$ cat src/rtl/vec_pkg.sv
// Shared types and per-lane pixel reduction for the vector writeback packer.
// VEC_WB_SAT_EN selects unsigned-byte clamping; otherwise lanes are truncated.
package vec_pkg;

  localparam int unsigned PIX_W  = 8;
  localparam int unsigned LANE_W = 32;

  typedef enum logic [1:0] {
    IDLE  = 2'd0,
    RUN   = 2'd1,
    DRAIN = 2'd2,
    DONE  = 2'd3
  } vec_wb_state_t;

  function automatic logic [PIX_W-1:0] sat_u8(input logic [LANE_W-1:0] v);
`ifdef VEC_WB_SAT_EN
    if (v[LANE_W-1])
      sat_u8 = '0;
    else if (|v[LANE_W-2:PIX_W])
      sat_u8 = '1;
    else
      sat_u8 = v[PIX_W-1:0];
`else
    sat_u8 = v[PIX_W-1:0];
`endif
  endfunction

  // True when a signed lane lies outside 0..255.
  function automatic logic lane_clamped(input logic [LANE_W-1:0] v);
    lane_clamped = v[LANE_W-1] | (|v[LANE_W-2:PIX_W]);
  endfunction

endpackage

$ cat src/rtl/vec_wb_fifo.sv
// Synchronous FIFO of packed pixel words; head is read straight from storage.
module vec_wb_fifo #(
  parameter int unsigned WIDTH = 32,
  parameter int unsigned DEPTH = 4
) (
  input  logic             clk,
  input  logic             rst_n,
  input  logic             push,
  input  logic             pop,
  input  logic [WIDTH-1:0] din,
  output logic             full,
  output logic             empty,
  output logic [WIDTH-1:0] head
);

  localparam int unsigned AW = $clog2(DEPTH);
  localparam int unsigned PW = AW + 1;

  logic [PW-1:0]    wr_ptr;
  logic [PW-1:0]    rd_ptr;
  logic [WIDTH-1:0] mem [DEPTH];

  // Extra pointer bit distinguishes full from empty when indices match.
  assign empty = (wr_ptr == rd_ptr);
  assign full  = (wr_ptr[AW] != rd_ptr[AW]) && (wr_ptr[AW-1:0] == rd_ptr[AW-1:0]);
  assign head  = mem[rd_ptr[AW-1:0]];

  always_ff @(posedge clk or negedge rst_n) begin
    if (!rst_n) begin
      wr_ptr <= '0;
      rd_ptr <= '0;
    end else begin
      if (push && !full)
        wr_ptr <= wr_ptr + PW'(1);
      if (pop && !empty)
        rd_ptr <= rd_ptr + PW'(1);
    end
  end

  always_ff @(posedge clk or negedge rst_n) begin
    if (!rst_n) begin
      for (int i = 0; i < int'(DEPTH); i++)
        mem[i] <= '0;
    end else if (push && !full) begin
      mem[wr_ptr[AW-1:0]] <= din;
    end
  end

endmodule

$ cat src/rtl/vec_wb_packer.sv
// Vector ALU writeback: reduces lanes to pixels, packs, buffers and writes words
// to auto-incrementing addresses. Define VEC_WB_SAT_EN for clamping and sat_flag.
module vec_wb_packer
  import vec_pkg::*;
#(
  parameter int unsigned LANES  = 4,
  parameter int unsigned DEPTH  = 4,
  parameter int unsigned ADDR_W = 16
) (
  input  logic                      clk,
  input  logic                      rst_n,
  input  logic                      start,
  input  logic [ADDR_W-1:0]         base_addr,
  input  logic [ADDR_W-1:0]         word_count,
  input  logic                      in_valid,
  output logic                      in_ready,
  input  logic [LANE_W*LANES-1:0]   in_data,
  output logic                      mem_we,
  input  logic                      mem_ready,
  output logic [ADDR_W-1:0]         mem_addr,
  output logic [PIX_W*LANES-1:0]    mem_wdata,
  output logic                      busy,
  output logic                      done,
  output logic                      sat_flag
);

  localparam int unsigned WORD_W = PIX_W * LANES;

  vec_wb_state_t     state;
  vec_wb_state_t     state_nxt;
  logic [ADDR_W-1:0] base_q;
  logic [ADDR_W-1:0] count_q;
  logic [ADDR_W-1:0] acc_cnt;
  logic [ADDR_W-1:0] wr_cnt;
  logic [WORD_W-1:0] packed_word;
  logic              fifo_full;
  logic              fifo_empty;
  logic              push;
  logic              pop;
  logic              run_start;

  assign run_start = (state == IDLE) && start;
  assign in_ready  = (state == RUN) && !fifo_full && (acc_cnt < count_q);
  assign push      = in_valid && in_ready;
  assign mem_we    = !fifo_empty;
  assign pop       = mem_we && mem_ready;
  assign mem_addr  = base_q + wr_cnt;
  assign busy      = (state != IDLE);
  assign done      = (state == DONE);

  always_comb begin
    packed_word = '0;
    for (int i = 0; i < int'(LANES); i++)
      packed_word[i*PIX_W +: PIX_W] = sat_u8(in_data[i*LANE_W +: LANE_W]);
  end

  vec_wb_fifo #(
    .WIDTH (WORD_W),
    .DEPTH (DEPTH)
  ) u_fifo (
    .clk   (clk),
    .rst_n (rst_n),
    .push  (push),
    .pop   (pop),
    .din   (packed_word),
    .full  (fifo_full),
    .empty (fifo_empty),
    .head  (mem_wdata)
  );

  always_ff @(posedge clk or negedge rst_n) begin
    if (!rst_n)
      state <= IDLE;
    else
      state <= state_nxt;
  end

  // Transitions look ahead one edge so done follows the last pop directly.
  always_comb begin
    state_nxt = state;
    case (state)
      IDLE:  if (start) state_nxt = RUN;
      RUN:   if ((acc_cnt == count_q) || (push && ((acc_cnt + ADDR_W'(1)) == count_q)))
               state_nxt = DRAIN;
      DRAIN: if ((wr_cnt == count_q) || (pop && ((wr_cnt + ADDR_W'(1)) == count_q)))
               state_nxt = DONE;
      DONE:  state_nxt = IDLE;
      default: state_nxt = IDLE;
    endcase
  end

  always_ff @(posedge clk or negedge rst_n) begin
    if (!rst_n) begin
      base_q  <= '0;
      count_q <= '0;
      acc_cnt <= '0;
      wr_cnt  <= '0;
    end else if (run_start) begin
      base_q  <= base_addr;
      count_q <= word_count;
      acc_cnt <= '0;
      wr_cnt  <= '0;
    end else begin
      if (push)
        acc_cnt <= acc_cnt + ADDR_W'(1);
      if (pop)
        wr_cnt <= wr_cnt + ADDR_W'(1);
    end
  end

`ifdef VEC_WB_SAT_EN
  logic clamp_any;

  always_comb begin
    clamp_any = 1'b0;
    for (int i = 0; i < int'(LANES); i++)
      clamp_any = clamp_any | lane_clamped(in_data[i*LANE_W +: LANE_W]);
  end

  // Sticky for the run; cleared only by an accepted start.
  always_ff @(posedge clk or negedge rst_n) begin
    if (!rst_n)
      sat_flag <= 1'b0;
    else if (run_start)
      sat_flag <= 1'b0;
    else if (push && clamp_any)
      sat_flag <= 1'b1;
  end
`else
  assign sat_flag = 1'b0;
`endif

endmodule

$ cat config.mk
export PLATFORM = ihp-sg13g2
export DESIGN_NAME = vec_wb_packer
export DESIGN_NICKNAME = d
export VERILOG_FILES = /design/src/rtl/vec_pkg.sv /design/src/rtl/vec_wb_fifo.sv /design/src/rtl/vec_wb_packer.sv
export SDC_FILE = /design/constraint.sdc
export NUM_CORES = 1
export LEC_CHECK = 0
export BUFFER_PORTS_ARGS = -buffer_cell sg13g2_buf_2
export CORE_ASPECT_RATIO = 1.5
export CORE_MARGIN = 20
export CORE_UTILIZATION = 57
export CTS_CLUSTER_DIAMETER = 120
export DETAILED_ROUTE_END_ITERATION = 7
export HOLD_SLACK_MARGIN = 0.05
export PLACE_DENSITY = 0.86
export RECOVER_POWER = 25
export SYNTH_ARGS = -nofsm -noshare
export SYNTH_HDL_FRONTEND = slang
export SYNTH_SLANG_ARGS = --single-unit
$ cat constraint.sdc
create_clock -name clk -period 2.9 [get_ports clk]
set_input_delay 0.87 -clock clk [delete_from_list [all_inputs] [get_ports clk]]
set_output_delay 0.87 -clock clk [all_outputs]
set_load 0.02 [all_outputs]
==> impl_metrics.csv, run 1 <==
group,metric,value,unit
status,outcome,"complete, but fails checks",
status,violations,"fanout limit, setup timing",
sta,max-slew-margin-rel,0.810,
power_and_ir_drop,p_int,6.10,mW
layout,area_growth,13.2,%
critical_path,path_max_fanout,4,
route,dr_total_vias,7809,
route,ant_nets,0,
sta,fmax,330,MHz
cts,ctsHoldBuffers,0,
critical_path,cp-endpoint,"mem_addr[15]",
yosys,ys_seq_area_frac,0.498,
route,wl_metal4,1.33,mm
placed_design,place_ws,71.0,ps
layout,nNetsFinal,1324,
cts,cts_tree,"done",
layout,drive_gt1_frac,0.166,
floorplanning,die_w,192,um
worst_hold_path,hold_path_class,"flip-flop to flip-flop",
critical_path,worstSetupEndpointType,"primary output",
critical_path,crit_type,"flip-flop to primary output",
route,drt-initial-drc-count,438,
cts,cts_sinks,200,
yosys,synth_area_per_cell,20.6,um2
sta,hold_viol_final,0,
sta,fin_skew,11.1,ps
floorplanning,io_pins,218,
cts,numCtsBuffers,49,
sta,setup_viol,3,
power_and_ir_drop,switchingPower,1.34,mW
floorplanning,core-area,33700,um2
critical_path,worstRegToRegCells,12,
global_route,grt_pass1_wl,55.6,mm
cts,insertion_delay,370,ps
floorplanning,rows,59,
yosys,synthCells,954,
route,drt_pass1_iterations,5,
floorplanning,initial_core_util,0.584,
power_and_ir_drop,p_clk_frac,0.333,
global_route,grt_start_max_net_pins,17,
critical_path,r2r_start,"acc_cnt[2]",
critical_path,regToRegEndpoint,"u_fifo.mem[62]",
yosys,syn_area,19700,um2
critical_path,ff2ff_setup_slack,400,ps
placed_design,dp_hpwl,26.6,mm
global_route,overflow,0,
route,wl_metal3,15.0,mm
critical_path,critPathLaunch,"wr_cnt[0]",
sta,fin_crit,3030,ps
sta,tns,-309,ps
route,detail_route.vias_per_cell,6.70,
yosys,synth-seq-cells,200,
floorplanning,die_h,268,um
global_route,grt_usage,0.0929,
floorplanning,die_area,51300,um2
critical_path,required,2030,ps
critical_path,cp_data_arrival_time,2160,ps
yosys,synth_ff_type,"dfrbpq_1",
route,top_layer_used,"Metal5",
floorplanning,nWellTaps,0,
cts,clock-root-buffer,"buf_8",
yosys,yosys_warnings,1,
cts,cts.reportedPaths.clkPinSlew,30,ps
route,routedWlPerCell,30.6,um
route,wl_metal2,19.4,mm
global_route,antenna_found_initial,0,
power_and_ir_drop,sequentialPowerShare,0.517,
sta,tightest_slew,476,ps
sta,drv_fanout,1,
yosys,synth_top_area_share,0.498,
yosys,synth.most_common_cell,"dfrbpq_1",
job,drv_cap,0,
sta,min_period_over_period,1.04,
sta,fin_ws,-126,ps
power_and_ir_drop,leakagePower,893,nW
cts,cts_max_level,5,
power_and_ir_drop,power_density,334,nW/um2
sta,drv_slew,0,
yosys,syn-num-nets,1119,
yosys,synth_area_leaders,"dfrbpq_1, mux2_1, mux4_1, xnor2_1, xor2_1",
yosys,yosysTopAreaCell,"dfrbpq_1",
cts,clock_path_buffers,3,
placed_design,dpl_cell_area,20600,um2
yosys,synthTopCellsByCount,"dfrbpq_1, mux2_1, xnor2_1",
placed_design,portBuffers,120,
power_and_ir_drop,comb_power_share,0.150,
critical_path,start_kind,"flip-flop",
placed_design,place.gp.congestion,0.532,
layout,n_antenna_cell,0,
power_and_ir_drop,netSwitchingFraction,0.180,
layout,fin_area,22300,um2
route,routed_wl,35.7,mm
route,drc,0,
sta,grt_setup_unrepaired,"true",
yosys,ys_types,37,
power_and_ir_drop,ir_drop,4.11,mV
global_route,grt_pass1_vias,7917,
[registers in the layout (all words and copies together), names as in the netlist]
| register | count |
|---|---|
| u_fifo.mem | 128 |
| acc_cnt | 16 |
| base_q | 16 |
| count_q | 16 |
| wr_cnt | 16 |
| u_fifo.rd_ptr | 3 |
| u_fifo.wr_ptr | 3 |
| state | 2 |
[power by group through the flow]
stage	Sequential, mW	Clock [mW]	Combinational [mW]
after floorplan	3.84	0	0.925
final	3.85	2.48	1.11
after detailed placement	3.88	0	1.11
after CTS	3.85	2.50	1.12
after global routing	3.85	2.62	1.17
after global placement	3.88	0	1.09
[layout by cell type (no fill, tap or decap), types with 2 or more instances in the layout]
| cell type | count |
|---|---|
| buf_8 | 33 |
| and4_1 | 4 |
| and3_1 | 4 |
| inv_1 | 34 |
| nor3_1 | 22 |
| dfrbpq_1 | 195 |
| nor2b_1 | 18 |
| nand2b_1 | 14 |
| nand4_1 | 13 |
| xor2_1 | 30 |
| a22oi_1 | 6 |
| dfrbpq_2 | 5 |
| a21oi_2 | 6 |
| mux4_1 | 32 |
| buf_16 | 16 |
| o21ai_1 | 46 |
| a21oi_1 | 31 |
| nand2_1 | 42 |
| nor4_1 | 6 |
| buf_2 | 125 |
| nand3b_1 | 5 |
| a21o_1 | 14 |
| nor4_2 | 2 |
| nand3_1 | 26 |
| or3_1 | 3 |
| nor2_1 | 53 |
| buf_1 | 117 |
| a221oi_1 | 9 |
| or2_1 | 8 |
| mux2_1 | 161 |
| xnor2_1 | 60 |
| and2_1 | 18 |
[stage by stage]
stage               hold slack (ps)  utilization  total power, mW  std cells
global route                    302        0.661             7.64       1165
finish                          289        0.661             7.44       1165
floorplan                       268            -             4.77        954
detailed placement              283        0.610             4.99       1088
global placement                280        0.610             4.97       1088
CTS                             294        0.661             7.46       1164
[final cells by class]
cell class | instances | area, um2
multi-input combinational | 638 | 8780
fill | 1431 | 11400
clock inverter | 8 | 43.5
clock buffer | 49 | 1500
inverter | 26 | 142
timing repair buffer | 243 | 2000
tie | 1 | 7.26
sequential | 200 | 9810
[layer usage]
layer / vias up / track usage
Metal1: 3923 / -
Metal2: 3680 / 0.245
Metal3: 199 / 0.137
Metal4: 7 / 0.000942
Metal5: - / 0
[logic make-up (layout without fill, tap and decap cells)]
kind of cell	count (synthesis)	count (layout)	share of synthesized area
flip-flops	200	200	0.498
buffers and inverters	115	326	0.0563
XOR/XNOR	90	90	0.0664
other	1	1	0.000369
multiplexers	193	193	0.210
AND/OR/NAND/NOR	243	243	0.110
AO/OA/AOI/OAI	112	112	0.0586
[worst max-delay path: stages (launching register included)]
cell and delay (ps):
dfrbpq_2 200, nand3_1 130, a221oi_1 170, buf_2 120, o21ai_1 70, buf_4 100
nand2_2 40, a221oi_1 90, o21ai_1 160, a221oi_1 130, a221oi_1 230, a21oi_1 130
xnor2_1 110, buf_2 100
[repair_timing]
item	in CTS	in global routing
pin swaps	12	2
setup buffers	20	4
endpoints found under the setup margin	3	5
resized for setup	5	5
[how the worst min path moves through the flow]
| stage | to | cells after the start | slack, ps | start |
|---|---|---|---|---|
| CTS | u_fifo.rd_ptr[2] | 1 | 290 | u_fifo.rd_ptr[2] |
| floorplan | u_fifo.rd_ptr[2] | 1 | 270 | u_fifo.rd_ptr[2] |
| detailed placement | u_fifo.rd_ptr[2] | 1 | 280 | u_fifo.rd_ptr[2] |
| global route | u_fifo.rd_ptr[2] | 1 | 300 | u_fifo.rd_ptr[2] |
| global placement | u_fifo.wr_ptr[2] | 1 | 280 | u_fifo.wr_ptr[2] |
| finish | u_fifo.rd_ptr[2] | 1 | 290 | u_fifo.rd_ptr[2] |
(Power assumes the default switching activity.)
==> run 2, diff against run 1 <==
- CORE_UTILIZATION: 57 -> 51
- PLACE_DENSITY: 0.86 -> 0.81
- clock period: 2.9 -> 2.76 ns (I/O delays scaled with it)
==> run 2 against run 1 <==
Against the previous run: sequential cell count unchanged; final area increased by 1.0%; combinational power increased by 8%; non-clock buffer count increased by 26; critical path type unchanged; global-route usage decreased by 0.39 points; critical path depth increased by 1; the run still ends with fanout limit, setup timing unresolved; via count increased by 1.0%; routed wire length increased by 4.4%; utilization decreased by 6.0 points; highest routed layer is now Metal4; final cell count increased by 2.2%; setup slack got worse by 210 ps.
==> impl_metrics.csv, run 2 (synthesis results as in run 1) <==
group,metric,value,unit
status,outcome,"complete, but fails checks",
status,violations,"fanout limit, setup timing",
cts,cts_max_level,5,
critical_path,worstSetupEndpointType,"primary output",
floorplanning,die_area,56200,um2
critical_path,path_max_fanout,3,
global_route,overflow,0,
layout,drive_gt1_frac,0.172,
sta,fin_crit,3100,ps
critical_path,crit_buf_inv,4,
placed_design,portBuffers,120,
critical_path,worstRegToRegCells,11,
cts,insertion_delay,390,ps
layout,ff_latch_area,9810,um2
power_and_ir_drop,ir_drop,3.49,mV
sta,fin_skew,25.6,ps
floorplanning,rows,62,
layout,multi_input_area,8790,um2
critical_path,cp_data_arrival_time,2270,ps
sta,fmax,323,MHz
placed_design,place.gp.congestion,0.525,
layout,area_growth,14.3,%
sta,hold_viol_final,0,
layout,nNetsFinal,1350,
route,routedWlPerCell,31.3,um
route,dr_total_vias,7890,
sta,fin_ws,-338,ps
sta,tightest_slew,555,ps
cts,cts_tree,"done",
route,ant_nets,0,
layout,final_common_cell,"dfrbpq_1",
route,drc,0,
layout,regMostFlops,"u_fifo.mem",
critical_path,crit_type,"flip-flop to primary output",
critical_path,critPathSlowestCell,"a221oi_1",
placed_design,place_ws,-10.3,ps
sta,setup_viol,5,
critical_path,required,1930,ps
route,detail_route.vias_per_cell,6.62,
sta,max-slew-margin-rel,0.779,
layout,final_cell_mix,"dfrbpq_1, mux2_1, buf_2",
critical_path,max_stage_delay,220,ps
route,routed_wl,37.2,mm
floorplanning,nWellTaps,0,
global_route,grt_usage,0.0890,
sta,drv_slew,0,
global_route,antenna_found_initial,0,
floorplanning,io_pins,218,
cts,clock-root-buffer,"buf_8",
cts,cts_sinks,200,
job,drv_cap,0,
sta,min_period_over_period,1.12,
critical_path,start_kind,"flip-flop",
sta,drv_fanout,1,
worst_hold_path,hold_depth,1,
global_route,grt_pass1_vias,8010,
layout,fillers,1776,
floorplanning,die_w,200,um
critical_path,critical_path.top_delay_family,"compound AO/OA/AOI/OAI gates",
sta,grt_setup_unrepaired,"true",
placed_design,dp_hpwl,27.3,mm
floorplanning,core-area,37500,um2
layout,n_antenna_cell,0,
cts,numCtsBuffers,49,
floorplanning,initial_core_util,0.526,
global_route,grt_start_max_net_pins,17,
critical_path,cp_num_cells,14,
sta,tns,-1250,ps
power_and_ir_drop,leakagePower,1100,nW
layout,largest_reg_flops,128,
route,drt-initial-drc-count,433,
floorplanning,die_h,281,um
power_and_ir_drop,power_density,349,nW/um2
cts,cts.reportedPaths.clkPinSlew,30,ps
route,drt_pass1_iterations,4,
cts,clock_path_buffers,3,
global_route,grt_pass1_wl,57.2,mm
critical_path,cp_cell_sequence,"buf_2 -> a21oi_2 -> a221oi_1 -> buf_2 -> o21ai_1 -> buf_2 -> nand2_2 -> a221oi_1 -> o21ai_1 -> a221oi_1 -> a221oi_1 -> a21oi_1 -> xnor2_1 -> buf_2",
worst_hold_path,hold_path_class,"flip-flop to flip-flop",
[run 2: cell types whose count changed in the layout (fill, tap and decap cells not counted)]
cell / before / now
buf_1: 117 / 133
buf_2: 125 / 134
buf_8: 33 / 34
nand2_1: 42 / 41
nand2_2: 1 / 2
nor2_1: 53 / 52
nor2_2: 1 / 2
[run 2: cell type report]
class                   count  area share
clock buffers              49      0.0668
multi-input cells         638       0.390
clock inverters             8     0.00193
flip-flops and latches    200       0.436
tie cells                   1    0.000322
inverters                  26     0.00629
repair buffers            269      0.0986
[run 2: path summary, 6_finish.rpt]
| path | end | slack (ps) | from |
|---|---|---|---|
| setup / recovery | mem_addr[15] | -340 | base_q[0] |
| hold / removal | u_fifo.rd_ptr[2] | 290 | u_fifo.rd_ptr[2] |
| setup reg to reg | u_fifo.mem[41] | 330 | count_q[0] |
| hold reg to reg | u_fifo.rd_ptr[2] | 290 | u_fifo.rd_ptr[2] |
| max in group asynchronous | u_fifo.mem[26] | 1220 | rst_n |
| min in group asynchronous | u_fifo.mem[107] | 740 | rst_n |
[run 2: stage by stage]
stage          hold slack, ps  instances  total power [mW]  area [um2]  utilization
2_1_floorplan             268        954              5.01       19700            -
3_3_place_gp              280       1093              5.23       20600        0.550
3_5_place_dp              288       1093              5.25       20600        0.550
4_1_cts                   296       1188              7.87       22500        0.599
5_1_grt                   314       1191              8.07       22500        0.601
6_report                  289       1191              7.86       22500        0.601
[run 2: per-layer routing]
metal	track usage	vias up	routed length (um)
Metal1	-	3992	-
Metal2	0.239	3717	20800
Metal3	0.126	181	15100
Metal4	0.00292	0	1390
Metal5	0	-	0
[run 2: timing repair]
item	in CTS	in global routing
gates resized for setup	8	14
hold buffers	0	0
setup buffers	39	15
pin swaps	11	13
endpoints found under the setup margin	4	25
[run 2: power by group]
| part | switching, mW | total (mW) | internal [mW] |
|---|---|---|---|
| combinational | 0.501 | 1.20 | 0.698 |
| sequential | 0.0394 | 4.03 | 3.99 |
| clock | 0.898 | 2.63 | 1.73 |
| total | 1.44 | 7.86 | 6.42 |
